===== config.mk =====
export PLATFORM = asap7
export DESIGN_NAME = execute_mc
export DESIGN_NICKNAME = d
export VERILOG_FILES = /design/src/rtl/execute_pkg.sv /design/src/rtl/div_iter.sv /design/src/rtl/execute_mc.sv
export SDC_FILE = /design/constraint.sdc
export NUM_CORES = 2
export LEC_CHECK = 0
export BUFFER_PORTS_ARGS = -buffer_cell BUFx2_ASAP7_75t_R
export CORE_MARGIN = 1
export CORE_UTILIZATION = 60
export CORNER = TC
export CTS_BUF_LIST = BUFx4_ASAP7_75t_R BUFx8_ASAP7_75t_R BUFx16f_ASAP7_75t_R
export DETAILED_ROUTE_END_ITERATION = 10
export GPL_TIMING_DRIVEN = 0
export PLACE_DENSITY = 0.79
export SLEW_MARGIN = 20
export SYNTH_ARGS = -nofsm -noshare
export SYNTH_HDL_FRONTEND = slang
export SYNTH_SLANG_ARGS = --single-unit

===== constraint.sdc =====
# times in ps, capacitances in fF
create_clock -name clk -period 4580 [get_ports clk]
set_clock_uncertainty 20 [all_clocks]
set_input_delay 916 -clock clk [delete_from_list [all_inputs] [get_ports clk]]
set_output_delay 916 -clock clk [all_outputs]
set_load 2 [all_outputs]

===== src/rtl/execute_pkg.sv =====
// Shared definitions for the execute stage: RV opcodes, funct7 classes,
// branch funct3 codes and the divider state encoding.
package execute_pkg;

    localparam logic [6:0] OPC_OP_IMM = 7'b0010011;
    localparam logic [6:0] OPC_OP     = 7'b0110011;
    localparam logic [6:0] OPC_LOAD   = 7'b0000011;
    localparam logic [6:0] OPC_STORE  = 7'b0100011;
    localparam logic [6:0] OPC_BRANCH = 7'b1100011;
    localparam logic [6:0] OPC_JAL    = 7'b1101111;
    localparam logic [6:0] OPC_JALR   = 7'b1100111;
    localparam logic [6:0] OPC_LUI    = 7'b0110111;
    localparam logic [6:0] OPC_AUIPC  = 7'b0010111;
    localparam logic [6:0] OPC_SYSTEM = 7'b1110011;

    localparam logic [6:0] FUNCT7_BASE   = 7'b0000000;
    localparam logic [6:0] FUNCT7_ALT    = 7'b0100000;
    localparam logic [6:0] FUNCT7_MULDIV = 7'b0000001;

    localparam logic [2:0] F3_BEQ  = 3'd0;
    localparam logic [2:0] F3_BNE  = 3'd1;
    localparam logic [2:0] F3_BLT  = 3'd4;
    localparam logic [2:0] F3_BGE  = 3'd5;
    localparam logic [2:0] F3_BLTU = 3'd6;
    localparam logic [2:0] F3_BGEU = 3'd7;

    typedef enum logic [1:0] {StIdle, StDiv, StFix} div_state_e;

endpackage


===== src/rtl/div_iter.sv =====
// Iterative restoring radix-2 divider, one quotient bit per cycle.
// Ports: clk, reset_n (async active-low), flush (abort), start (load operands),
//   is_signed, ack (result taken in FIX), dividend, divisor,
//   busy (not idle), done (in FIX, result valid), quotient, remainder (sign-fixed).
module div_iter
    import execute_pkg::*;
#(
    parameter int unsigned XLEN = 32
) (
    input  logic            clk,
    input  logic            reset_n,
    input  logic            flush,
    input  logic            start,
    input  logic            is_signed,
    input  logic            ack,
    input  logic [XLEN-1:0] dividend,
    input  logic [XLEN-1:0] divisor,
    output logic            busy,
    output logic            done,
    output logic [XLEN-1:0] quotient,
    output logic [XLEN-1:0] remainder
);
    localparam int unsigned CNT_W = $clog2(XLEN);

    div_state_e       state_q, state_d;
    logic [CNT_W-1:0] cnt_q, cnt_d;
    logic [XLEN-1:0]  quo_q, quo_d, rem_q, rem_d, dvs_q, dvs_d;
    logic             neg_quo_q, neg_quo_d, neg_rem_q, neg_rem_d;
    logic [XLEN:0]    trial;
    logic             a_neg, b_neg;

    assign a_neg = is_signed && dividend[XLEN-1];
    assign b_neg = is_signed && divisor[XLEN-1];
    // Next dividend bit is shifted out of the quotient register's MSB.
    assign trial = {rem_q, quo_q[XLEN-1]} - {1'b0, dvs_q};

    always_comb begin
        state_d   = state_q;
        cnt_d     = cnt_q;
        quo_d     = quo_q;
        rem_d     = rem_q;
        dvs_d     = dvs_q;
        neg_quo_d = neg_quo_q;
        neg_rem_d = neg_rem_q;
        unique case (state_q)
            StIdle: begin
                if (start) begin
                    state_d   = StDiv;
                    cnt_d     = CNT_W'(XLEN - 1);
                    quo_d     = a_neg ? -dividend : dividend;
                    dvs_d     = b_neg ? -divisor : divisor;
                    rem_d     = '0;
                    neg_quo_d = a_neg ^ b_neg;
                    neg_rem_d = a_neg;
                end
            end
            StDiv: begin
                // Borrow out of trial means restore (keep shifted remainder).
                rem_d = trial[XLEN] ? {rem_q[XLEN-2:0], quo_q[XLEN-1]} : trial[XLEN-1:0];
                quo_d = {quo_q[XLEN-2:0], ~trial[XLEN]};
                cnt_d = cnt_q - 1'b1;
                if (cnt_q == '0) begin
                    state_d = StFix;
                    cnt_d   = '0;
                end
            end
            StFix: begin
                if (ack) state_d = StIdle;
            end
            default: state_d = StIdle;
        endcase
        if (flush) begin
            state_d = StIdle;
            cnt_d   = '0;
        end
    end

    always_ff @(posedge clk or negedge reset_n) begin
        if (!reset_n) begin
            state_q   <= StIdle;
            cnt_q     <= '0;
            quo_q     <= '0;
            rem_q     <= '0;
            dvs_q     <= '0;
            neg_quo_q <= 1'b0;
            neg_rem_q <= 1'b0;
        end else begin
            state_q   <= state_d;
            cnt_q     <= cnt_d;
            quo_q     <= quo_d;
            rem_q     <= rem_d;
            dvs_q     <= dvs_d;
            neg_quo_q <= neg_quo_d;
            neg_rem_q <= neg_rem_d;
        end
    end

    assign busy      = state_q != StIdle;
    assign done      = state_q == StFix;
    assign quotient  = neg_quo_q ? -quo_q : quo_q;
    assign remainder = neg_rem_q ? -rem_q : rem_q;

endmodule


===== src/rtl/execute_mc.sv =====
// Handshaked execute stage: RV base ALU/branch/address ops plus M-extension.
// Macro EXECUTE_MC_DIV_EN builds the iterative divider; without it divide and
// remainder ops complete in one cycle flagged illegal.
// Ports: clk, reset_n (async active-low), flush (sync kill);
//   in_valid/in_ready + in_pc, in_opcode, in_funct3, in_funct7, in_imm, in_rs1,
//   in_rs2, in_tag; out_valid/out_ready + out_res, out_br_taken, out_tag, out_illegal.
module execute_mc
    import execute_pkg::*;
#(
    parameter int unsigned XLEN    = 32,
    parameter int unsigned TAG_W   = 5,
    parameter int unsigned SHAMT_W = $clog2(XLEN)
) (
    input  logic             clk,
    input  logic             reset_n,
    input  logic             flush,
    input  logic             in_valid,
    output logic             in_ready,
    input  logic [XLEN-1:0]  in_pc,
    input  logic [6:0]       in_opcode,
    input  logic [2:0]       in_funct3,
    input  logic [6:0]       in_funct7,
    input  logic [XLEN-1:0]  in_imm,
    input  logic [XLEN-1:0]  in_rs1,
    input  logic [XLEN-1:0]  in_rs2,
    input  logic [TAG_W-1:0] in_tag,
    output logic             out_valid,
    input  logic             out_ready,
    output logic [XLEN-1:0]  out_res,
    output logic             out_br_taken,
    output logic [TAG_W-1:0] out_tag,
    output logic             out_illegal
);
    logic              out_valid_q, out_valid_d, out_br_q, out_br_d, out_ill_q, out_ill_d;
    logic [XLEN-1:0]   out_res_q, out_res_d;
    logic [TAG_W-1:0]  out_tag_q, out_tag_d;
    logic              out_free, accept, div_busy, div_start;
    logic [XLEN-1:0]   c_res, op_b, add_ri, jalr_t;
    logic              c_br, c_ill, is_op, base_ill, mul_a_sgn, mul_b_sgn;
    logic [6:0]        shift_f7;
    logic [SHAMT_W-1:0] shamt;
    logic signed [XLEN-1:0] sra_s;
    logic [2*XLEN-1:0] mul_a, mul_b, prod;

    assign is_op  = in_opcode == OPC_OP;
    assign op_b   = is_op ? in_rs2 : in_imm;
    assign shamt  = op_b[SHAMT_W-1:0];
    assign sra_s  = $signed(in_rs1) >>> shamt;
    assign add_ri = in_rs1 + in_imm;
    assign jalr_t = {add_ri[XLEN-1:1], 1'b0};
    // On RV64 the shift immediate borrows funct7[0] as shamt[5].
    assign shift_f7 = (XLEN == 64) ? {in_funct7[6:1], 1'b0} : in_funct7;

    // Low 2*XLEN bits of the sign/zero-extended product are exact for all variants.
    assign mul_a_sgn = in_funct3[1:0] != 2'b11;
    assign mul_b_sgn = in_funct3[1:0] == 2'b01;
    assign mul_a = {{XLEN{mul_a_sgn & in_rs1[XLEN-1]}}, in_rs1};
    assign mul_b = {{XLEN{mul_b_sgn & in_rs2[XLEN-1]}}, in_rs2};
    assign prod  = mul_a * mul_b;

    assign base_ill = is_op ? !(in_funct7 == FUNCT7_BASE || (in_funct7 == FUNCT7_ALT &&
                                (in_funct3 == 3'd0 || in_funct3 == 3'd5)))
                            : ((in_funct3 == 3'd1 && shift_f7 != FUNCT7_BASE) ||
                               (in_funct3 == 3'd5 && shift_f7 != FUNCT7_BASE &&
                                shift_f7 != FUNCT7_ALT));

    always_comb begin
        c_res     = '0;
        c_br      = 1'b0;
        c_ill     = 1'b0;
        div_start = 1'b0;
        case (in_opcode)
            OPC_OP_IMM, OPC_OP: begin
                if (is_op && in_funct7 == FUNCT7_MULDIV) begin
                    if (!in_funct3[2]) begin
                        c_res = (in_funct3 == 3'd0) ? prod[XLEN-1:0] : prod[2*XLEN-1:XLEN];
                    end else begin
`ifdef EXECUTE_MC_DIV_EN
                        if (in_rs2 == '0) begin
                            c_res = in_funct3[1] ? in_rs1 : '1;
                        end else if (!in_funct3[0] && &in_rs2 &&
                                     in_rs1 == {1'b1, {(XLEN-1){1'b0}}}) begin
                            c_res = in_funct3[1] ? '0 : in_rs1;
                        end else begin
                            div_start = 1'b1;
                        end
`else
                        c_ill = 1'b1;
`endif
                    end
                end else if (base_ill) begin
                    c_ill = 1'b1;
                end else begin
                    unique case (in_funct3)
                        3'd0: c_res = (is_op && in_funct7[5]) ? in_rs1 - op_b : in_rs1 + op_b;
                        3'd1: c_res = in_rs1 << shamt;
                        3'd2: c_res = {{(XLEN-1){1'b0}}, $signed(in_rs1) < $signed(op_b)};
                        3'd3: c_res = {{(XLEN-1){1'b0}}, in_rs1 < op_b};
                        3'd4: c_res = in_rs1 ^ op_b;
                        3'd5: c_res = in_funct7[5] ? sra_s : in_rs1 >> shamt;
                        3'd6: c_res = in_rs1 | op_b;
                        3'd7: c_res = in_rs1 & op_b;
                        default: c_res = '0;
                    endcase
                end
            end
            OPC_BRANCH: begin
                c_res = in_pc + in_imm;
                case (in_funct3)
                    F3_BEQ:  c_br = in_rs1 == in_rs2;
                    F3_BNE:  c_br = in_rs1 != in_rs2;
                    F3_BLT:  c_br = $signed(in_rs1) < $signed(in_rs2);
                    F3_BGE:  c_br = $signed(in_rs1) >= $signed(in_rs2);
                    F3_BLTU: c_br = in_rs1 < in_rs2;
                    F3_BGEU: c_br = in_rs1 >= in_rs2;
                    default: c_ill = 1'b1;
                endcase
            end
            OPC_LOAD, OPC_STORE: c_res = add_ri;
            OPC_JAL: begin
                c_res = in_pc + in_imm;
                c_br  = 1'b1;
            end
            OPC_JALR: begin
                c_res = jalr_t;
                c_br  = 1'b1;
            end
            OPC_LUI:    c_res = in_imm;
            OPC_AUIPC:  c_res = in_pc + in_imm;
            OPC_SYSTEM: c_res = '0;
            default:    c_ill = 1'b1;
        endcase
        if (c_ill) begin
            c_res = '0;
            c_br  = 1'b0;
        end
    end

    assign out_free = !out_valid_q || out_ready;
    assign in_ready = !div_busy && out_free && !flush;
    assign accept   = in_valid && in_ready;

`ifdef EXECUTE_MC_DIV_EN
    logic             div_done, div_rem_q;
    logic [TAG_W-1:0] div_tag_q;
    logic [XLEN-1:0]  div_quo, div_rem;

    div_iter #(
        .XLEN(XLEN)
    ) u_div (
        .clk       (clk),
        .reset_n   (reset_n),
        .flush     (flush),
        .start     (accept && div_start),
        .is_signed (!in_funct3[0]),
        .ack       (out_free),
        .dividend  (in_rs1),
        .divisor   (in_rs2),
        .busy      (div_busy),
        .done      (div_done),
        .quotient  (div_quo),
        .remainder (div_rem)
    );

    always_ff @(posedge clk or negedge reset_n) begin
        if (!reset_n) begin
            div_tag_q <= '0;
            div_rem_q <= 1'b0;
        end else if (accept && div_start) begin
            div_tag_q <= in_tag;
            div_rem_q <= in_funct3[1];
        end
    end
`else
    assign div_busy = 1'b0;
`endif

    always_comb begin
        out_valid_d = out_valid_q && !out_ready;
        out_res_d   = out_res_q;
        out_br_d    = out_br_q;
        out_tag_d   = out_tag_q;
        out_ill_d   = out_ill_q;
        if (accept && !div_start) begin
            out_valid_d = 1'b1;
            out_res_d   = c_res;
            out_br_d    = c_br;
            out_tag_d   = in_tag;
            out_ill_d   = c_ill;
        end
`ifdef EXECUTE_MC_DIV_EN
        else if (div_done && out_free) begin
            out_valid_d = 1'b1;
            out_res_d   = div_rem_q ? div_rem : div_quo;
            out_br_d    = 1'b0;
            out_tag_d   = div_tag_q;
            out_ill_d   = 1'b0;
        end
`endif
        if (flush) out_valid_d = 1'b0;
    end

    always_ff @(posedge clk or negedge reset_n) begin
        if (!reset_n) begin
            out_valid_q <= 1'b0;
            out_res_q   <= '0;
            out_br_q    <= 1'b0;
            out_tag_q   <= '0;
            out_ill_q   <= 1'b0;
        end else begin
            out_valid_q <= out_valid_d;
            out_res_q   <= out_res_d;
            out_br_q    <= out_br_d;
            out_tag_q   <= out_tag_d;
            out_ill_q   <= out_ill_d;
        end
    end

    assign out_valid    = out_valid_q;
    assign out_res      = out_res_q;
    assign out_br_taken = out_br_q;
    assign out_tag      = out_tag_q;
    assign out_illegal  = out_ill_q;

endmodule

===== asap7_excerpts/config.mk =====
# From asap7/config.mk (excerpt)
# The design's config.mk overrides what is set with ?=.
export DONT_USE_CELLS          = *x1p*_ASAP7* *xp*_ASAP7*
export DONT_USE_CELLS          += SDF* ICG*
export IO_PLACER_H             ?= M4
export IO_PLACER_V             ?= M5
export MIN_ROUTING_LAYER       ?= M2
export MIN_CLK_ROUTING_LAYER   ?= M4
export MAX_ROUTING_LAYER       ?= M7

===== asap7_excerpts/tech.lef =====
# From asap7/lef/asap7_tech_1x_201209.lef (excerpt)
LAYER M2
  TYPE ROUTING ;
  DIRECTION HORIZONTAL ;
  WIDTH 0.018 ;
  PITCH 0.045 0.036 ;
END M2
LAYER M3
  TYPE ROUTING ;
  DIRECTION VERTICAL ;
  PITCH 0.036 ;
  WIDTH 0.018 ;
END M3
LAYER M4
  TYPE ROUTING ;
  DIRECTION HORIZONTAL ;
  PITCH 0.048 ;
  WIDTH 0.024 ;
END M4
LAYER M5
  TYPE ROUTING ;
  DIRECTION VERTICAL ;
  PITCH 0.048 ;
  WIDTH 0.024 ;
END M5
LAYER M6
  TYPE ROUTING ;
  DIRECTION HORIZONTAL ;
  PITCH 0.064 ;
  WIDTH 0.032 ;
END M6
LAYER M7
  TYPE ROUTING ;
  DIRECTION VERTICAL ;
  PITCH 0.064 ;
  WIDTH 0.032 ;
  TYPE ROUTING ;
  DIRECTION VERTICAL ;
END M7
# From asap7/lef/asap7sc7p5t_28_R_1x_220121a.lef (excerpt)
SITE asap7sc7p5t
  CLASS CORE ;
  SIZE 0.054 BY 0.270 ;
END asap7sc7p5t

===== asap7_excerpts/setRC.tcl =====
# From asap7/setRC.tcl (excerpt)
# Resistance in kohm and capacitance in fF, per um of wire. Final timing uses extracted values instead.
set_layer_rc -layer M2 -resistance 4.62311E-02 -capacitance 1.84542E-01
set_layer_rc -layer M3 -resistance 3.63251E-02 -capacitance 1.53955E-01
set_layer_rc -layer M4 -resistance 2.03083E-02 -capacitance 1.89434E-01
set_layer_rc -layer M5 -resistance 1.93005E-02 -capacitance 1.71593E-01
set_layer_rc -layer M6 -resistance 1.18619E-02 -capacitance 1.76146E-01
set_layer_rc -layer M7 -resistance 1.25311E-02 -capacitance 1.47030E-01
set_wire_rc -signal -resistance 3.23151E-02 -capacitance 1.73323E-01
set_wire_rc -clock -resistance 5.13971E-02 -capacitance 1.44549E-01

===== asap7_excerpts/cells.lib =====
/* An excerpt, not the whole library; the values are those that the flow read. Cells: for some kinds
   of gate, the type with the most instances after synthesis. It also covers part of the worst setup
   path after layout. Some of that path's arcs have their delay table, with only the index points
   near the path's slews and loads. Of an arc's conditions, only those that set its delay on the
   path are kept. The other tables are samples, cut to their first index points. Units and nominal
   conditions, the same in each file, are given once. Other cells, attributes and tables are
   omitted. */
/* asap7/lib/NLDM/asap7sc7p5t_AO_RVT_TT_nldm_211120.lib.gz */
library (asap7sc7p5t_AO_RVT_TT_nldm_211120) {
  delay_model : table_lookup;
  capacitive_load_unit (1,ff);
  leakage_power_unit : "1pW";
  time_unit : "1ps";
  voltage_unit : "1V";
  input_threshold_pct_fall : 50;
  input_threshold_pct_rise : 50;
  nom_temperature : 25;
  nom_voltage : 0.7;
  output_threshold_pct_fall : 50;
  output_threshold_pct_rise : 50;
  slew_lower_threshold_pct_fall : 10;
  slew_lower_threshold_pct_rise : 10;
  slew_upper_threshold_pct_fall : 90;
  slew_upper_threshold_pct_rise : 90;
  operating_conditions (PVT_0P7V_25C) {
    process : 1;
    temperature : 25;
    voltage : 0.7;
  }
  lu_table_template (delay_template_7x7_x1) {
    variable_1 : input_net_transition;
    variable_2 : total_output_net_capacitance;
  }
  cell (AO32x1_ASAP7_75t_R) {
    area : 0.11664;
    pin (Y) {
      direction : output;
      function : "(A1 * A2 * A3) + (B1 * B2)";
      timing () {
        related_pin : "A3";
        timing_sense : positive_unate;
        timing_type : combinational;
        when : "(A1 * A2 * B1 * !B2)";
        cell_fall (delay_template_7x7_x1) {
          index_1 ("10, 20");
          index_2 ("0.72, 1.44");
          values ( \
            "31.2542, 34.6926", \
            "33.9202, 37.3671" \
          );
        }
      }
    }
    pin (A1) {
      direction : input;
      capacitance : 0.502399;
    }
    pin (A2) {
      direction : input;
      capacitance : 0.416872;
    }
    pin (A3) {
      direction : input;
      capacitance : 0.465327;
    }
    pin (B1) {
      direction : input;
      capacitance : 0.443051;
    }
    pin (B2) {
      direction : input;
      capacitance : 0.401133;
    }
  }
}
/* asap7/lib/NLDM/asap7sc7p5t_INVBUF_RVT_TT_nldm_220122.lib.gz */
library (asap7sc7p5t_INVBUF_RVT_TT_nldm_211120) {
  lu_table_template (delay_template_7x7_x1) {
    variable_1 : input_net_transition;
    variable_2 : total_output_net_capacitance;
  }
  cell (BUFx2_ASAP7_75t_R) {
    area : 0.0729;
    leakage_power () {
      value : 136.426;
    }
    pin (Y) {
      direction : output;
      function : "A";
    }
    pin (A) {
      direction : input;
      capacitance : 0.534279;
    }
  }
  cell (INVx1_ASAP7_75t_R) {
    area : 0.04374;
    leakage_power () {
      value : 51.1588;
    }
    pin (Y) {
      direction : output;
      function : "!A";
      timing () {
        related_pin : "A";
        timing_sense : negative_unate;
        timing_type : combinational;
        cell_fall (delay_template_7x7_x1) {
          index_1 ("20, 40, 80");
          index_2 ("1.44, 2.88");
          values ( \
            "13.3743, 18.4017", \
            "17.8226, 24.5832", \
            "23.7179, 33.1966" \
          );
        }
      }
    }
    pin (A) {
      direction : input;
      capacitance : 0.619928;
    }
  }
}
/* asap7/lib/NLDM/asap7sc7p5t_OA_RVT_TT_nldm_211120.lib.gz */
library (asap7sc7p5t_OA_RVT_TT_nldm_211120) {
  lu_table_template (delay_template_7x7_x1) {
    variable_1 : input_net_transition;
    variable_2 : total_output_net_capacitance;
  }
  cell (OAI21x1_ASAP7_75t_R) {
    area : 0.11664;
    pin (Y) {
      direction : output;
      function : "(!A1 * !A2) + (!B)";
      timing () {
        related_pin : "A1";
        timing_sense : negative_unate;
        timing_type : combinational;
        cell_fall (delay_template_7x7_x1) {
          index_1 ("5, 10, 20");
          index_2 ("1.44, 2.88, 5.76, 11.52");
          values ( \
            "9.78613, 13.9435, 22.1568, 38.5133", \
            "10.9496, 15.1471, 23.3949, 39.765", \
            "12.9974, 17.48, 25.8351, 42.2298" \
          );
        }
      }
    }
    pin (A1) {
      direction : input;
      capacitance : 1.1124;
    }
    pin (A2) {
      direction : input;
      capacitance : 0.952497;
    }
    pin (B) {
      direction : input;
      capacitance : 1.25069;
    }
  }
}
/* asap7/lib/NLDM/asap7sc7p5t_SIMPLE_RVT_TT_nldm_211120.lib.gz */
library (asap7sc7p5t_SIMPLE_RVT_TT_nldm_211120) {
  lu_table_template (delay_template_7x7_x1) {
    variable_1 : input_net_transition;
    variable_2 : total_output_net_capacitance;
  }
  power_lut_template (power_template_7x7_x1) {
    variable_1 : input_transition_time;
    variable_2 : total_output_net_capacitance;
  }
  cell (AND2x2_ASAP7_75t_R) {
    area : 0.08748;
    leakage_power () {
      value : 149.786;
    }
    pin (Y) {
      direction : output;
      function : "(A * B)";
      timing () {
        related_pin : "B";
        timing_sense : positive_unate;
        timing_type : combinational;
        cell_rise (delay_template_7x7_x1) {
          index_1 ("40, 80");
          index_2 ("1.44, 2.88");
          values ( \
            "29.1856, 32.8519", \
            "35.9253, 39.6315" \
          );
        }
      }
    }
    pin (A) {
      direction : input;
      capacitance : 0.483326;
    }
    pin (B) {
      direction : input;
      capacitance : 0.526322;
    }
  }
  cell (FAx1_ASAP7_75t_R) {
    area : 0.20412;
    leakage_power () {
      value : 212.189;
    }
    pin (CON) {
      direction : output;
      function : "(!A * !B) + (!A * !CI) + (!B * !CI)";
      timing () {
        related_pin : "B";
        timing_sense : negative_unate;
        timing_type : combinational;
        when : "(A * !CI)";
        cell_fall (delay_template_7x7_x1) {
          index_1 ("5, 10, 20");
          index_2 ("0.72, 1.44, 2.88");
          values ( \
            "15.7231, 19.987, 28.323", \
            "17.213, 21.5257, 29.8683", \
            "20.4718, 24.7767, 33.1976" \
          );
        }
      }
      internal_power () {
        related_pin : "CI";
        when : "(!A * B)";
        rise_power (power_template_7x7_x1) {
          index_1 ("5, 10");
          index_2 ("0.72, 1.44");
          values ( \
            "0.210659, 0.211477", \
            "0.209169, 0.209889" \
          );
        }
      }
    }
    pin (SN) {
      direction : output;
      function : "(A * B * !CI) + (A * !B * CI) + (!A * B * CI) + (!A * !B * !CI)";
    }
    pin (A) {
      direction : input;
      capacitance : 1.82696;
    }
    pin (B) {
      direction : input;
      capacitance : 1.99671;
    }
    pin (CI) {
      direction : input;
      capacitance : 1.49446;
    }
  }
  cell (OR4x1_ASAP7_75t_R) {
    area : 0.10206;
    pin (Y) {
      direction : output;
      function : "(A) + (B) + (C) + (D)";
      timing () {
        related_pin : "D";
        timing_sense : positive_unate;
        timing_type : combinational;
        cell_fall (delay_template_7x7_x1) {
          index_1 ("10, 20");
          index_2 ("0.72, 1.44");
          values ( \
            "37.6846, 41.7428", \
            "39.549, 43.6281" \
          );
        }
      }
    }
    pin (A) {
      direction : input;
      capacitance : 0.596175;
    }
    pin (B) {
      direction : input;
      capacitance : 0.551855;
    }
    pin (C) {
      direction : input;
      capacitance : 0.547777;
    }
    pin (D) {
      direction : input;
      capacitance : 0.567232;
    }
  }
  cell (XNOR2x2_ASAP7_75t_R) {
    area : 0.16038;
    pin (Y) {
      direction : output;
      function : "(A * B) + (!A * !B)";
      timing () {
        related_pin : "B";
        timing_sense : negative_unate;
        timing_type : combinational;
        when : "!A";
        cell_fall (delay_template_7x7_x1) {
          index_1 ("10, 20");
          index_2 ("1.44, 2.88");
          values ( \
            "35.6131, 39.2336", \
            "38.2382, 41.883" \
          );
        }
      }
    }
    pin (A) {
      direction : input;
      capacitance : 0.972655;
    }
    pin (B) {
      direction : input;
      capacitance : 0.940348;
    }
  }
}

# Use of the excerpt's cells after synthesis
[synth_cell_usage]
columns = ["lib_cell", "n", "area_um2"]
rows = [
  ["INVx1", 1932, 84.506],
  ["AND2x2", 1199, 104.889],
  ["FAx1", 1018, 207.794],
  ["BUFx2", 489, 35.648],
  ["XNOR2x2", 375, 60.142],
  ["AO32x1", 70, 8.165],
  ["OAI21x1", 50, 5.832],
  ["OR4x1", 19, 1.939],
  ["types not in the excerpt (35)", 2428, 276.204],
  ["all cells", 7580, 785.118],
]

# Cell delays on the worst setup path of the routed design
# Extracted parasitics: loads include the wires, and delays are computed at the effective capacitance, not at the whole load.
[layout_path_start]
kind = "input-to-reg"
input_arrival_ps = 916.0
[layout_arcs]
columns = ["lib_cell", "pins", "edge_in_out", "wire_delay_in_ps", "input_transition_ps", "fanout", "load_fF", "arc_delay_ps"]
rows = [
  ["BUFx2", "A -> Y", "rise -> rise", 0.1, 0.2, 2, 4.06, 20.8],
  ["BUFx2", "A -> Y", "rise -> rise", 0.9, 22.8, 10, 14.25, 47.1],
  ["BUFx2", "A -> Y", "rise -> rise", 4.0, 71.7, 10, 12.24, 54.3],
  ["BUFx2", "A -> Y", "rise -> rise", 3.7, 62.7, 10, 12.35, 53.5],
  ["BUFx2", "A -> Y", "rise -> rise", 1.2, 61.7, 10, 10.18, 47.8],
  ["BUFx2", "A -> Y", "rise -> rise", 4.1, 54.4, 10, 10.72, 47.9],
  ["AND2x2", "B -> Y", "rise -> rise", 4.1, 56.2, 1, 2.05, 33.4],
  ["FAx1", "B -> CON", "rise -> fall", 0.1, 15.6, 1, 0.80, 19.5],
  ["FAx1", "CON -> SN", "fall -> rise", 0.0, 23.8, 1, 0.71, 17.4],
  ["INVx1", "A -> Y", "rise -> fall", 0.0, 34.9, 1, 2.12, 19.6],
  ["FAx1", "B -> CON", "fall -> rise", 0.2, 22.9, 1, 0.82, 26.9],
  ["INVx1", "A -> Y", "rise -> fall", 0.1, 36.0, 1, 2.52, 21.5],
  ["[... 16 more ...]", "--", "--", "--", "--", "--", "--", "--"],
  ["OAI21x1", "A1 -> Y", "rise -> fall", 0.5, 17.4, 3, 4.06, 19.7],
  ["AOI211x1", "A1 -> Y", "fall -> rise", 1.4, 32.2, 2, 4.26, 39.1],
  ["OA31x2", "A2 -> Y", "rise -> rise", 1.9, 66.3, 4, 4.14, 49.5],
  ["AO21x1", "A2 -> Y", "rise -> rise", 0.6, 26.2, 2, 3.27, 33.0],
  ["AND4x1", "B -> Y", "rise -> rise", 1.0, 34.1, 4, 4.47, 51.9],
  ["OA31x2", "A2 -> Y", "rise -> rise", 0.8, 48.5, 4, 3.82, 44.6],
  ["OR3x1", "A -> Y", "rise -> rise", 0.4, 24.2, 1, 0.44, 17.5],
  ["OA211x2", "B -> Y", "rise -> rise", 0.0, 7.8, 1, 1.10, 26.6],
  ["XNOR2x2", "B -> Y", "rise -> fall", 0.1, 12.7, 1, 1.42, 36.2],
  ["OA21x2", "A2 -> Y", "fall -> fall", 0.2, 11.9, 1, 1.15, 25.0],
  ["OR4x1", "D -> Y", "fall -> fall", 0.2, 11.1, 1, 1.21, 40.6],
  ["AO32x1", "A3 -> Y", "fall -> fall", 0.2, 17.6, 1, 0.79, 33.6],
]
[layout_capture]
arrival_time_ps = 2395.2
t_required_ps = 4601.4
path_slack_ps = 2206.2

==> impl_metrics.py <==
metrics = {
    "clocking": {
        "cts-root-buf": "BUFx8",
        "htreeDepth": 2,
        "cts_made_buffers": 5,
        "cts_post_setup_buffers_inserted": 0,
        "clock_sinks": 40,
        "cts.repair.resized": 0,
        "cts_tree": "built",
        "clk_latency_ps": 47,
        "clk_pin_slew_worst_paths_ps": 15,
        "postCtsHoldBufs": 0,
        "clock_tree.buffer_depth": 2,
    },
    "layout": {
        "diodes": 0,
        "most-common-layout-cells": "1931 x INVx1, 1199 x AND2x2, 1018 x FAx1",
        "area_delta_synth_final_pct": 3.09,
        "nets": 8959,
        "drive_above_1_share_pct": 40.6,
        "layout_commonest_cell": "INVx1",
    },
    "logic_synthesis": {
        "ys_warn_count": 1,
        "synth_area_um2": 785,
        "ys_seq_elements": 40,
        "syn_area_per_cell_um2": 0.104,
        "ys_types": 43,
        "syn_inst": 7580,
        "ys.flop_type": "DFFASRHQNx1",
        "yosysSeqAreaShare_pct": 1.93,
        "synth_async_sr_flop_share_pct": 100,
    },
    "worst_setup_path": {
        "setup.worst_path.start_class": "input pin",
        "crit_slowest_cell": "FAx1",
        "worstPathMaxFanout": 10,
        "timing.rr.start": "out_valid",
        "slowest_delay_ps": 87,
        "cp.arrival_ps": 2395,
        "endpoint_kind": "flip-flop",
        "cp.required_ps": 4601,
        "crit_start": "in_rs1[2]",
        "worst-setup-path-type": "in2reg",
    },
    "drt": {
        "dr_wl_m4_um": 6200,
        "vias": 67100,
        "drt_first_pass_iters": 6,
        "drtAntennaViolNets": 0,
        "vias_per_cell": 8.26,
        "drt_iter0_markers": 2066,
        "dr_wl_m3_um": 11900,
        "wl_per_cell_um": 3.32,
        "drc": 0,
        "wirelength_m2_um": 6200,
        "wirelength_um": 26900,
    },
    "global_routing": {
        "grt_usage_pct": 22.0,
        "grt_pass1_wl_um": 37900,
        "grt_overflow": 0,
        "grt_pass1_vias": 61100,
        "grt_max_degree": 41,
    },
    "timing": {
        "maxSlewHeadroom_pct": 32.6,
        "slew_viol_final": 0,
        "fin_tns_setup_ps": 0,
        "grt_setup_unrepaired": "false",
        "period_share_pct": 51.8,
        "min_period_ps": 2374,
        "setup_viol": 0,
        "clock.fmax_ghz": 0.421,
        "hold_viol": 0,
        "worst_pin_slew_ps": 216,
    },
    "placement": {
        "port_buffers": 160,
        "gp_congestion": 0.804,
        "dp_hpwl_um": 23000,
    },
    "floorplan": {
        "start_util_pct": 60.5,
        "dieHeight_um": 38.2,
        "boundaryPins": 196,
        "row_count": 133,
        "dieArea_um2": 1460,
        "die_w_um": 38.2,
        "coreArea_um2": 1300,
    },
    "hold_path": {
        "min_from": "out_res[21]",
        "hp-class": "reg2reg",
    },
    "job": {
        "cap_violations": 0,
    },
    "outcome": {
        "status": "complete, no violations",
    },
}
==> flip-flops by register name, indices dropped and copies added, names as in the netlist <==
register	count
out_tag	5
out_illegal	1
out_br_taken	1
out_res	32
out_valid	1
==> final cells by class <==
type	count	area [um2]
Multi-Input combinational cell	5113	649
Buffer	494	36.3
Fill cell	7095	488
Inverter	1932	84.5
Clock buffer	6	1.05
Clock inverter	2	0.117
Tap cell	333	9.71
Timing Repair Buffer	160	11.7
Tie cell	40	1.75
Sequential cell	40	15.2
==> kinds of logic (layout without fill, tap and decap cells) <==
| group | after synthesis | after routing | synth area share [%] |
|---|---|---|---|
| compound gates | 1082 | 1082 | 15.2 |
| xor+xnor | 614 | 614 | 12.5 |
| fa+ha+maj | 1271 | 1271 | 30.7 |
| buf+inv | 2426 | 2594 | 15.4 |
| flops | 40 | 40 | 1.93 |
| other cells | 1 | 40 | 0.00557 |
| simple gates | 2146 | 2146 | 24.2 |
==> metal layers <==
metal | share of wire, % | global-route usage (%) | up-vias
M1 | - | - | 21000
M4 | 23 | 14.2 | 1550
M5 | 8.1 | 9.80 | 222
M7 | 0.49 | 0.796 | -
M3 | 44 | 41.2 | 8180
M2 | 23 | 42.5 | 36100
M6 | 1.3 | 1.75 | 41
==> synth_stat cells, drive strengths merged, types with 147 or more instances <==
| cell | number | area [um2] |
|---|---|---|
| AND2 | 1199 | 105 |
| AND3 | 153 | 13.4 |
| AO21 | 432 | 37.8 |
| BUF | 494 | 36.3 |
| FA | 1018 | 208 |
| INV | 1932 | 84.5 |
| MAJ | 253 | 33.2 |
| NAND2 | 304 | 26.6 |
| NOR2 | 184 | 16.1 |
| OA21 | 147 | 15.0 |
| XNOR2 | 377 | 60.5 |
| XOR2 | 237 | 38.0 |
==> through the flow <==
| step | utilization [%] | setup WS [ps] | cells | hold WS (ps) | area [um2] |
|---|---|---|---|---|---|
| global placement | 62.3 | 2198 | 8112 | 47.7 | 808 |
| finish | 62.4 | 2206 | 8120 | 47.7 | 809 |
| CTS | 62.4 | 2237 | 8120 | 48.1 | 809 |
| detailed placement | 62.3 | 2190 | 8112 | 48.3 | 808 |
| global route | 62.4 | 2185 | 8120 | 49.6 | 809 |
| floorplan | - | 2432 | 7619 | 49.5 | 787 |
==> worst max-delay path, delay by kind of cell <==
kind / cells / cell delay [ps]
buffers and inverters: 9 / 339
XOR/XNOR: 3 / 115
AO/OA/AOI/OAI: 12 / 398
AND/OR/NAND/NOR: 7 / 230
adder cells (fa/ha/maj): 8 / 366
==> path summary, 6_finish.rpt <==
path / to / slack, ps / cells after the start
max in group asynchronous: out_res[8] / 3626 / 1
hold / removal: out_res[21] / 48 / 2
setup reg to reg: out_res[22] / 4242 / 7
setup / recovery: out_res[28] / 2206 / 39
min in group asynchronous: out_tag[0] / 874 / 1
hold reg to reg: out_res[21] / 48 / 2
Power is not shown: default switching activity piles up to over one toggle a cycle in this logic, so the estimate is an artifact.
